**src/rtl/alu_issue_ctrl.sv**
```systemverilog
// Register-to-register issue/writeback sequencer for the 4-bit combinational ALU.
// Handles one instruction at a time: operand fetch, ALU drive, capture/writeback, then a held response.
module alu_issue_ctrl #(
    parameter int DATA_W = 4,
    parameter int OPC_W  = 3
) (
    input  logic              clk,
    input  logic              rst_n,
    input  logic              in_valid,
    output logic              in_ready,
    input  logic [OPC_W-1:0]  in_opcode,
    input  logic [1:0]        in_dst,
    input  logic [1:0]        in_src_a,
    input  logic [1:0]        in_src_b,
    input  logic              ld_en,
    input  logic [1:0]        ld_addr,
    input  logic [DATA_W-1:0] ld_data,
    output logic [OPC_W-1:0]  alu_opcode,
    output logic [DATA_W-1:0] alu_operand_a,
    output logic [DATA_W-1:0] alu_operand_b,
    input  logic [DATA_W-1:0] alu_result,
    input  logic              alu_overflow,
    output logic              out_valid,
    input  logic              out_ready,
    output logic [1:0]        out_dst,
    output logic [DATA_W-1:0] out_result,
    output logic              out_overflow,
    input  logic              clr_sticky,
    output logic              ovf_sticky
);

    typedef enum logic [1:0] {
        IDLE = 2'd0,
        EXEC = 2'd1,
        RESP = 2'd2
    } state_t;

    state_t            state_r;
    logic              in_ready_r;
    logic              out_valid_r;
    logic              out_overflow_r;
    logic              ovf_sticky_r;
    logic [OPC_W-1:0]  alu_opcode_r;
    logic [DATA_W-1:0] alu_operand_a_r;
    logic [DATA_W-1:0] alu_operand_b_r;
    logic [DATA_W-1:0] out_result_r;
    logic [1:0]        dst_r;
    logic [1:0]        out_dst_r;
    logic [DATA_W-1:0] rf_r [4];
    logic              wb_en_s;

    // The ALU result is valid only while its inputs have been stable for the EXEC cycle.
    assign wb_en_s = (state_r == EXEC);

    // Instruction sequencer with registered handshake flags and ALU/response drive.
    always_ff @(posedge clk or negedge rst_n) begin
        if (!rst_n) begin
            state_r         <= IDLE;
            in_ready_r      <= 1'b1;
            out_valid_r     <= 1'b0;
            alu_opcode_r    <= {OPC_W{1'b0}};
            alu_operand_a_r <= {DATA_W{1'b0}};
            alu_operand_b_r <= {DATA_W{1'b0}};
            dst_r           <= 2'd0;
            out_dst_r       <= 2'd0;
            out_result_r    <= {DATA_W{1'b0}};
            out_overflow_r  <= 1'b0;
            ovf_sticky_r    <= 1'b0;
        end else begin
            case (state_r)
                IDLE: begin
                    if (in_valid) begin
                        alu_opcode_r    <= in_opcode;
                        alu_operand_a_r <= rf_r[in_src_a];
                        alu_operand_b_r <= rf_r[in_src_b];
                        dst_r           <= in_dst;
                        in_ready_r      <= 1'b0;
                        state_r         <= EXEC;
                    end
                end
                EXEC: begin
                    out_result_r   <= alu_result;
                    out_overflow_r <= alu_overflow;
                    out_dst_r      <= dst_r;
                    out_valid_r    <= 1'b1;
                    state_r        <= RESP;
                end
                RESP: begin
                    if (out_ready) begin
                        out_valid_r <= 1'b0;
                        in_ready_r  <= 1'b1;
                        state_r     <= IDLE;
                    end
                end
                default: begin
                    out_valid_r <= 1'b0;
                    in_ready_r  <= 1'b1;
                    state_r     <= IDLE;
                end
            endcase
            // A capture-edge overflow must survive a simultaneous clear.
            if (wb_en_s && alu_overflow) begin
                ovf_sticky_r <= 1'b1;
            end else if (clr_sticky) begin
                ovf_sticky_r <= 1'b0;
            end
        end
    end

    // Register file: EXEC writeback overrides a preload aimed at the same entry.
    always_ff @(posedge clk or negedge rst_n) begin
        if (!rst_n) begin
            for (int i = 0; i < 4; i++) begin
                rf_r[i] <= {DATA_W{1'b0}};
            end
        end else begin
            for (int i = 0; i < 4; i++) begin
                if (wb_en_s && (dst_r == i[1:0])) begin
                    rf_r[i] <= alu_result;
                end else if (ld_en && (ld_addr == i[1:0])) begin
                    rf_r[i] <= ld_data;
                end
            end
        end
    end

    assign in_ready      = in_ready_r;
    assign out_valid     = out_valid_r;
    assign alu_opcode    = alu_opcode_r;
    assign alu_operand_a = alu_operand_a_r;
    assign alu_operand_b = alu_operand_b_r;
    assign out_dst       = out_dst_r;
    assign out_result    = out_result_r;
    assign out_overflow  = out_overflow_r;
    assign ovf_sticky    = ovf_sticky_r;

endmodule

```
**config.mk**
```make
export PLATFORM = ihp-sg13g2
export DESIGN_NAME = alu_issue_ctrl
export DESIGN_NICKNAME = d
export VERILOG_FILES = /design/src/rtl/alu_issue_ctrl.sv
export SDC_FILE = /design/constraint.sdc
export NUM_CORES = 1
export LEC_CHECK = 0
export ABC_CLOCK_PERIOD_IN_PS = 2000
export BUFFER_PORTS_ARGS = -buffer_cell sg13g2_buf_2
export CAP_MARGIN = 20
export CORE_MARGIN = 25
export CORE_UTILIZATION = 58
export DETAILED_ROUTE_END_ITERATION = 16
export PLACE_DENSITY = 0.91
export SLEW_MARGIN = 20
export SYNTH_ARGS = -nofsm -noshare
export SYNTH_HDL_FRONTEND = slang
export SYNTH_SLANG_ARGS = --single-unit
```
**constraint.sdc**
```tcl
create_clock -name clk -period 2 [get_ports clk]
set_input_delay 0.1 -clock clk [delete_from_list [all_inputs] [get_ports clk]]
set_output_delay 0.1 -clock clk [all_outputs]
set_load 0.02 [all_outputs]
```
==> results of run 1 <==
[layer usage]
| layer | GRT usage | vias up |
|---|---|---|
| Metal3 | 0.0924 | 48 |
| Metal2 | 0.156 | 644 |
| Metal5 | 0 | - |
| Metal1 | - | 707 |
| Metal4 | 0 | 0 |
[cell usage in the layout, fill, tap and decap left out]
cell type / count
buf_2: 46
mux2_1: 43
dfrbpq_1: 41
inv_1: 11
buf_1: 10
buf_4: 9
mux4_1: 8
o21ai_1: 7
nor2b_1: 6
a22oi_1: 4
nor4_1: 4
a21oi_1: 4
nor2_1: 3
nand2_1: 3
nand3_1: 3
nand2b_1: 2
nand3b_1: 2
a21o_1: 2
nand2_2: 1
nor2b_2: 1
nor3_2: 1
[how the worst min path moves through the flow]
stage                 start            end  slack (ns)  depth (start not counted)
6_report         clr_sticky     ovf_sticky        0.06                          3
5_1_grt        alu_overflow   out_overflow        0.04                          2
4_1_cts          clr_sticky     ovf_sticky        0.05                          3
3_5_place_dp     out_dst[1]     out_dst[1]        0.29                          2
3_3_place_gp       in_ready       in_ready        0.28                          2
2_1_floorplan         rst_n  alu_opcode[0]        0.20                          0
[layout make-up]
class                           count  share of cell area
Inverter                            4             0.00519
Clock inverter                      7             0.00908
Sequential cell                    41               0.479
Multi-Input combinational cell     94               0.359
Timing Repair Buffer               56               0.117
Clock buffer                        9              0.0311
[synth_stat cells (all sizes together)]
| master | n | area [um^2] |
|---|---|---|
| a21o | 2 | 25.4 |
| nand3 | 3 | 27.2 |
| buf | 6 | 63.5 |
| nand2 | 4 | 32.7 |
| o21ai | 7 | 63.5 |
| nand2b | 2 | 18.1 |
| nand3b | 2 | 25.4 |
| nor4 | 4 | 43.5 |
| inv | 4 | 21.8 |
| mux4 | 8 | 305 |
| a21oi | 4 | 36.3 |
| nor3 | 1 | 16.3 |
| nor2 | 3 | 21.8 |
| mux2 | 43 | 780 |
| nor2b | 7 | 67.1 |
| dfrbpq | 41 | 2010 |
| a22oi | 4 | 43.4 |
[kinds of logic (layout without fill, tap and decap cells)]
family,after synthesis,in the layout,synth area share
mux,51,51,0.301
flops,41,41,0.558
simple gates,26,26,0.0701
compound gates,17,17,0.0468
buf+inv,10,76,0.0237
[registers in the layout (all words and copies together), names as in the netlist]
signal         flops
alu_opcode         3
alu_operand_a      4
alu_operand_b      4
dst_r              2
in_ready           1
out_dst            2
out_overflow       1
out_result         4
out_valid          1
ovf_sticky         1
rf_r              16
state_r            2
[through the flow]
step	instance area (um^2)	hold WS [ns]
6_report	4190	0.0644
3_5_place_dp	4030	0.291
3_3_place_gp	4030	0.276
5_1_grt	4190	0.0364
2_1_floorplan	3600	0.197
4_1_cts	4190	0.0519
[power by group]
group	switching [mW]	internal, mW
registers	0.190	1.66
logic	0.413	0.509
clock network	0.190	0.176
[worst register-to-register path, delay by kind of cell, from the launching register on]
| kind | cells | stage delay [ns] |
|---|---|---|
| simple gates | 2 | 0.52 |
| mux | 1 | 0.22 |
| flops | 1 | 0.24 |
==> flow_summary_export.csv, run 1 <==
group,metric,value,unit
placement,dpl.hpwl,5720,um
pwr,power_density,748,nW/um^2
sta,drv_fanout,0,
drt,ant_nets,0,
drt,wl_metal4,209,um
sta,slew_violations,0,
setup_path,path_depth,3,
clock_network,htree_levels,3,
setup_path,worstSetupStartpoint,"state_r[0]",
die,die_y,129,um
final_layout,antennaDiodeCount,0,
synthesis,ys_warn_count,1,
sta,setup_violations,0,
synthesis,synth_seq_area_share,0.558,
synthesis,netlist_instances,145,
sta,fin_skew,0.00427,ns
sta,finalHoldViolCount,0,
run,drv_cap,0,
die,n_tap_cell,0,
die,start_util,0.609,
drt,routed_wl,7000,um
clock_network,cts_setup_buffers,0,
clock_network,cts_tree,"done",
drt,first_pass_iters,4,
clock_network,cts_resized,0,
setup_path,r2r_end,"rf_r[7]",
clock_network,cts-hold-fix-buffers,0,
placement,port_buffers,46,
die,dieWidth,129,um
placement,dp_slack,0.930,ns
global_routing,grt_pass1_wl,10400,um
setup_path,worstSetupPathType,"register to register",
clock_network,cts_root_buffer,"buf_4",
sta,tightest_slew,0.287,ns
setup_path,critical-path-top-delay-family,"simple AND/OR/NAND/NOR gates",
final_layout,multi_input_area,1510,um^2
synthesis,ys_types,21,
global_routing,grt_pass1_vias,1419,
sta,rsz0062_at_grt,"no",
drt,wl_metal2,3640,um
die,io_pins,47,
worst_hold_path,hold_path_class,"primary input to register",
pwr,vdd_drop_max,0.00370,V
setup_path,worstPathCellList,"nand2b_1 > nor3_2 > mux2_1",
setup_path,cp_max_fo,7,
placement,dp.cells,195,
setup_path,worstSetupStartpointType,"register",
clock_network,cts_made_buffers,9,
drt,post-route-drc-count,0,
drt,vias,1399,
sta,timing.final.crit_share,0.552,
die,fp-row-count,20,
final_layout,final_cells,211,
drt,drt_iter0_markers,126,
synthesis,ys_ff_latch,41,
placement,place_congestion,0.520,
global_routing,grt_max_degree,9,
setup_path,reg2regPathDepth,3,
setup_path,endpoint_kind,"register",
die,dieArea,16600,um^2
setup_path,reg2reg_slack,0.90,ns
final_layout,layout-drive-gt1-share,0.275,
drt,vias_per_cell,6.63,
synthesis,syn_area,3600,um^2
drt,top_layer_used,"Metal4",
sta,fin_ws,0.897,ns
setup_path,worst-path-buf-inv,0,
synthesis,synth.avg_cell_area,24.8,um^2
sta,slew_headroom,0.886,
setup_path,cpPeakStageDelay,0.27,ns
clock_network,clock-sinks,41,
sta,setup_tns,0,ns
die,coreArea,5910,um^2
sta,fin_crit,1.10,ns
clock_network,clock_latency,0.23,ns
setup_path,critPathCapture,"rf_r[7]",
global_routing,grt_usage,0.0602,
setup_path,cp.required,2.11,ns
sta,clock.fmax,906,MHz
setup_path,r2r_start,"state_r[0]",
synthesis,syn_nets,171,
final_layout,area_delta_synth_final,16.5,%
final_layout,final_nets,232,
setup_path,worstPathArrival,1.21,ns
setup_path,slowest_stage,"nor3_2",
status,status,"finished clean",
pwr,power,3.14,mW
clock_network,ctsLongestPathBuffers,2,
drt,wl_metal3,3140,um
final_layout,final_util,0.709,
pwr,p_leak,139,nW
final_layout,ff_latch_area,2010,um^2
final_layout,fillers,242,
global_routing,antenna_found_initial,0,
drt,wire_per_inst,33.2,um
clock_network,clk_pin_slew,0.04,ns
global_routing,overflow,0,
Power figures use the tool's default switching activity.
==> inputs of run 2 (changes only) <==
Settings changed: ABC_CLOCK_PERIOD_IN_PS 2000 to 910, CORE_UTILIZATION 58 to 49, PLACE_DENSITY 0.91 to 0.82.
Clock period 2 ns to 0.91 ns, I/O delays scaled along.
==> run 2 against run 1 <==
  * Clock-buffer cell count unchanged
  * Sequential cell count unchanged
  * Non-clock buffer count up 18
  * Final cell count up 8.5%
  * Via count down 4.3%
  * Register-to-register slack worse by 0.87 ns
  * Largest cell class unchanged
==> flow_summary_export.csv, run 2 (synthesized netlist as in run 1, its figures left out) <==
group,metric,value,unit
status,status,"finished clean",
sta,rsz0062_at_grt,"no",
drt,routed_wl,6940,um
final_layout,area_delta_synth_final,23.2,%
drt,post-route-drc-count,0,
sta,timing.final.crit_share,0.968,
placement,port_buffers,46,
global_routing,overflow,0,
drt,ant_nets,0,
die,io_pins,47,
global_routing,metal3_usage,0.0946,
sta,timing.hold.ws,0.0170,ns
sta,slew_headroom,0.887,
setup_path,cp_max_fo,6,
placement,place_congestion,0.550,
sta,tightest_slew,0.283,ns
worst_hold_path,min_to,"alu_opcode[1]",
pwr,vdd_drop_max,0.00826,V
clock_network,ctsLongestPathBuffers,2,
clock_network,htree_levels,3,
sta,slew_violations,0,
setup_path,endpoint_kind,"register",
pwr,power_density,1580,nW/um^2
clock_network,cts_made_buffers,9,
setup_path,reg2reg_slack,0.03,ns
die,die_y,136,um
setup_path,cp.required,1.02,ns
worst_hold_path,min-delay-start,"in_opcode[1]",
final_layout,antennaDiodeCount,0,
pwr,p_leak,194,nW
setup_path,worstSetupPathType,"register to register",
clock_network,clock_latency,0.23,ns
placement,dpl.hpwl,5650,um
global_routing,grt_pass1_vias,1498,
global_routing,antenna_found_initial,0,
final_layout,final_common_cell,"buf_2",
drt,vias,1339,
drt,drt_iter0_markers,61,
die,coreArea,7070,um^2
sta,finalHoldViolCount,0,
drt,wire_per_inst,30.3,um
sta,clock.fmax,1140,MHz
clock_network,cts_tree,"done",
global_routing,grt_pass1_wl,10400,um
final_layout,final_cell_mix,"53 x buf_2, 43 x mux2_1, 40 x dfrbpq_1",
run,drv_cap,0,
clock_network,cts_root_buffer,"buf_4",
final_layout,final_util,0.628,
worst_hold_path,hold_path_class,"primary input to register",
final_layout,largest_reg_flops,16,
sta,fin_skew,0.00821,ns
setup_path,reg2regPathDepth,4,
sta,setup_violations,0,
global_routing,gr-usage-metal4,0,
sta,drv_fanout,0,
global_routing,grt_usage,0.0542,
clock_network,clk_pin_slew,0.04,ns
die,n_tap_cell,0,
setup_path,worstPathArrival,0.99,ns
die,start_util,0.510,
die,dieWidth,136,um
die,dieArea,18400,um^2
global_routing,gr-usage-metal2,0.125,
clock_network,clock-sinks,41,
sta,fin_crit,0.880,ns
global_routing,grt-busiest-layer,"Metal2",
global_routing,grt_max_degree,9,
setup_path,r2r_start,"state_r[0]",
final_layout,regMostFlops,"rf_r",
drt,vias_per_cell,5.85,
die,fp-row-count,22,
drt,first_pass_iters,4,
final_layout,layout-drive-gt1-share,0.301,
worst_hold_path,hold_depth,2,
final_layout,final_nets,250,
sta,setup_tns,0,ns
setup_path,worstSetupStartpointType,"register",
setup_path,r2r_end,"rf_r[5]",
==> run 2: cell type report <==
class	instances	area [um^2]
Clock buffer	9	131
Sequential cell	41	2010
Timing Repair Buffer	74	728
Clock inverter	7	38.1
Fill cell	346	2630
Multi-Input combinational cell	94	1510
Inverter	4	21.8
==> run 2: power breakdown <==
part | internal, mW | switching (mW)
Combinational | 1.25 | 0.940
Sequential | 3.65 | 0.380
Clock | 0.386 | 0.411
==> run 2: worst max-delay path by stage <==
stage	cells past startpoint	startpoint	endpoint	slack [ns]
floorplan	3	state_r[0]	rf_r[0]	0.03
global placement	3	state_r[0]	rf_r[5]	0.08
detailed placement	4	state_r[0]	rf_r[1]	0.03
CTS	4	state_r[0]	rf_r[10]	0.02
global route	4	state_r[0]	rf_r[5]	0.006
finish	4	state_r[0]	rf_r[5]	0.03
==> run 2: layer usage <==
layer   up-vias  wire [um]
Metal3       17       3340
Metal1      747          -
Metal5        -          0
Metal4        0         69
Metal2      575       3540
==> run 2: through the flow <==
| step | instances | setup WS [ns] | area [um^2] | power, mW |
|---|---|---|---|---|
| 2_1_floorplan | 145 | 0.0298 | 3600 | 5.38 |
| 3_3_place_gp | 204 | 0.0772 | 4130 | 6.14 |
| 3_5_place_dp | 205 | 0.0339 | 4140 | 6.24 |
| 4_1_cts | 223 | 0.0231 | 4340 | 7.05 |
| 5_1_grt | 229 | 0.00573 | 4430 | 7.43 |
| 6_report | 229 | 0.0296 | 4430 | 7.02 |
==> run 2: timing repair <==
action,CTS,global route
setup buffers,0,2
hold buffers,2,4
resized for setup,1,5
hold endpoints to repair,2,4
pin swaps,0,1
endpoints found under the setup margin,1,21
==> run 2: worst max-delay path: stages, from the launching register on <==
cell,delay (ns)
dfrbpq_2,0.22
nand2b_1,0.11
nor3_2,0.14
buf_1,0.13
mux2_1,0.16
==> inputs of run 3 (changes only) <==
Settings changed: PLACE_DENSITY 0.82 to 0.8.
==> run 3 against run 2 <==
  * Setup slack improved by 0.020 ns
  * Die area unchanged
  * Wire length up 2.0%
  * Fmax rose by 2.3%
  * Clock skew down 0.0022 ns
  * Core utilization rose by 0.15 points
  * Sequential share of layout area shrank 0.11 points
  * Sequential power hardly changed
  * Register-to-register slack improved by 0.02 ns
  * Critical path depth stayed put
  * Clock-buffer cell count unchanged
  * Critical endpoint is now out_result[2]
  * Largest power group unchanged
  * Highest routed layer unchanged
==> flow_summary_export.csv, run 3 (synthesized netlist as in run 1, its figures left out) <==
group,metric,value,unit
drt,first_pass_iters,4,
sta,finalHoldViolCount,0,
sta,clock.fmax,1160,MHz
clock_network,cts_root_buffer,"buf_4",
setup_path,cp.required,1.02,ns
final_layout,antennaDiodeCount,0,
global_routing,overflow,0,
setup_path,r2r_start,"state_r[1]",
global_routing,grt_pass1_vias,1568,
global_routing,grt_usage,0.0555,
clock_network,clk_pin_slew,0.04,ns
drt,routed_wl,7080,um
sta,setup_violations,0,
drt,vias_per_cell,6.26,
setup_path,worstSetupPathType,"register to register",
die,io_pins,47,
drt,drt_iter0_markers,70,
final_layout,layout-drive-gt1-share,0.303,
final_layout,ff_latch_area,2010,um^2
run,drv_cap,0,
clock_network,htree_levels,3,
sta,rsz0062_at_grt,"no",
pwr,power.share.switching,0.250,
die,coreArea,7070,um^2
pwr,power,7.02,mW
pwr,switching_power,1.75,mW
pwr,p_leak,196,nW
clock_network,ctsLongestPathBuffers,2,
setup_path,worstSetupStartpointType,"register",
sta,fin_ws,0.0498,ns
global_routing,grt_max_degree,9,
final_layout,largest_reg_flops,16,
sta,fin_crit,0.860,ns
sta,fin_skew,0.00597,ns
final_layout,area_delta_synth_final,23.5,%
clock_network,cts_made_buffers,9,
placement,place_congestion,0.527,
die,die_y,136,um
sta,timing.final.crit_share,0.945,
setup_path,cp_max_fo,8,
final_layout,final_nets,249,
setup_path,reg2regPathDepth,4,
pwr,intPower,5.26,mW
pwr,clockPowerShare,0.114,
die,fp-row-count,22,
die,dieArea,18400,um^2
pwr,combPwrFrac,0.307,
sta,timing.hold.ws,0.0559,ns
setup_path,reg2reg_slack,0.05,ns
clock_network,clock_latency,0.23,ns
pwr,vdd_drop_max,0.0106,V
worst_hold_path,hold_path_class,"primary input to register",
die,dieWidth,136,um
final_layout,regMostFlops,"rf_r",
drt,vias,1428,
sta,tightest_slew,0.309,ns
placement,dp_slack,-0.0115,ns
final_layout,fillers,347,
placement,dpl.hpwl,5700,um
setup_path,critPathCapture,"out_result[2]",
die,n_tap_cell,0,
pwr,p_seq_frac,0.579,
drt,ant_nets,0,
drt,wire_per_inst,31.1,um
final_layout,final_cell_mix,"53 x buf_2, 43 x mux2_1, 40 x dfrbpq_1",
setup_path,r2r_end,"out_result[2]",
setup_path,worstPathArrival,0.97,ns
sta,slew_violations,0,
global_routing,antenna_found_initial,0,
placement,port_buffers,46,
die,start_util,0.510,
final_layout,final_common_cell,"buf_2",
clock_network,cts_tree,"done",
setup_path,endpoint_kind,"register",
pwr,power_density,1580,nW/um^2
clock_network,clock-sinks,41,
setup_path,worstSetupStartpoint,"state_r[1]",
sta,slew_headroom,0.877,
global_routing,grt_pass1_wl,10800,um
drt,post-route-drc-count,0,
sta,drv_fanout,0,
final_layout,multi_input_area,1510,um^2
status,status,"finished clean",
==> run 3: cell count changes in the layout (fill, tap and decap cells not counted) <==
cell / delta
dlygate4sd3_1: +1
buf_4: -1
buf_8: +1
buf_1: -2
==> run 3: per-layer routing <==
metal   track usage  vias to the layer above  routed length [um]
Metal1            -                      744                   -
Metal4            0                        0                  49
Metal2        0.134                      671                3670
Metal5            0                        -                   0
Metal3       0.0923                       13                3360
==> run 3: layout make-up <==
cell class / count / share of cell area
clock buffers: 9 / 0.0294
clock inverters: 7 / 0.00857
inverters: 4 / 0.00490
multi-input cells: 94 / 0.339
flip-flops and latches: 41 / 0.452
repair buffers: 73 / 0.166
==> run 3: power by group through the flow <==
stage | sequential [mW] | combinational (mW) | clock (mW)
final | 4.06 | 2.15 | 0.801
after global routing | 4.15 | 2.34 | 0.906
after CTS | 4.07 | 2.14 | 0.834
after detailed placement | 4.09 | 2.13 | 0
after global placement | 4.04 | 2.06 | 0
after floorplan | 4.20 | 1.18 | 0
==> run 3: critical path, cell delays in order (launching register included) <==
cell	delay [ns]
dfrbpq_1	0.23
nand2b_1	0.12
buf_2	0.12
buf_8	0.10
mux2_1	0.16
==> run 3: repair_timing <==
item / 4_1_cts / 5_1_grt
pin swaps: 0 / 1
hold buffers: 2 / 5
setup buffers: 2 / 1
resized for setup: 0 / 3
endpoints found under the hold margin: 2 / 5
setup endpoints to repair: 7 / 17
==> run 3: per-stage QoR <==
step | TNS [ns] | std cells | cell area [um^2] | utilization
floorplan | 0 | 145 | 3600 | -
global placement | 0 | 203 | 4130 | 0.584
detailed placement | -0.0151 | 203 | 4130 | 0.584
CTS | 0 | 223 | 4340 | 0.615
global route | 0 | 228 | 4450 | 0.629
finish | 0 | 228 | 4450 | 0.629
==> run 3: worst min path at each step <==
stage / startpoint / to / slack, ns / depth (start not counted)
after global placement: in_dst[0] / dst_r[0] / 0.24 / 2
after detailed placement: clr_sticky / ovf_sticky / 0.24 / 3
after CTS: in_dst[1] / dst_r[1] / 0.001 / 2
after global routing: alu_result[3] / rf_r[11] / 0.03 / 2
after floorplan: rst_n / alu_opcode[0] / 0.14 / 0
final: out_ready / state_r[1] / 0.06 / 3
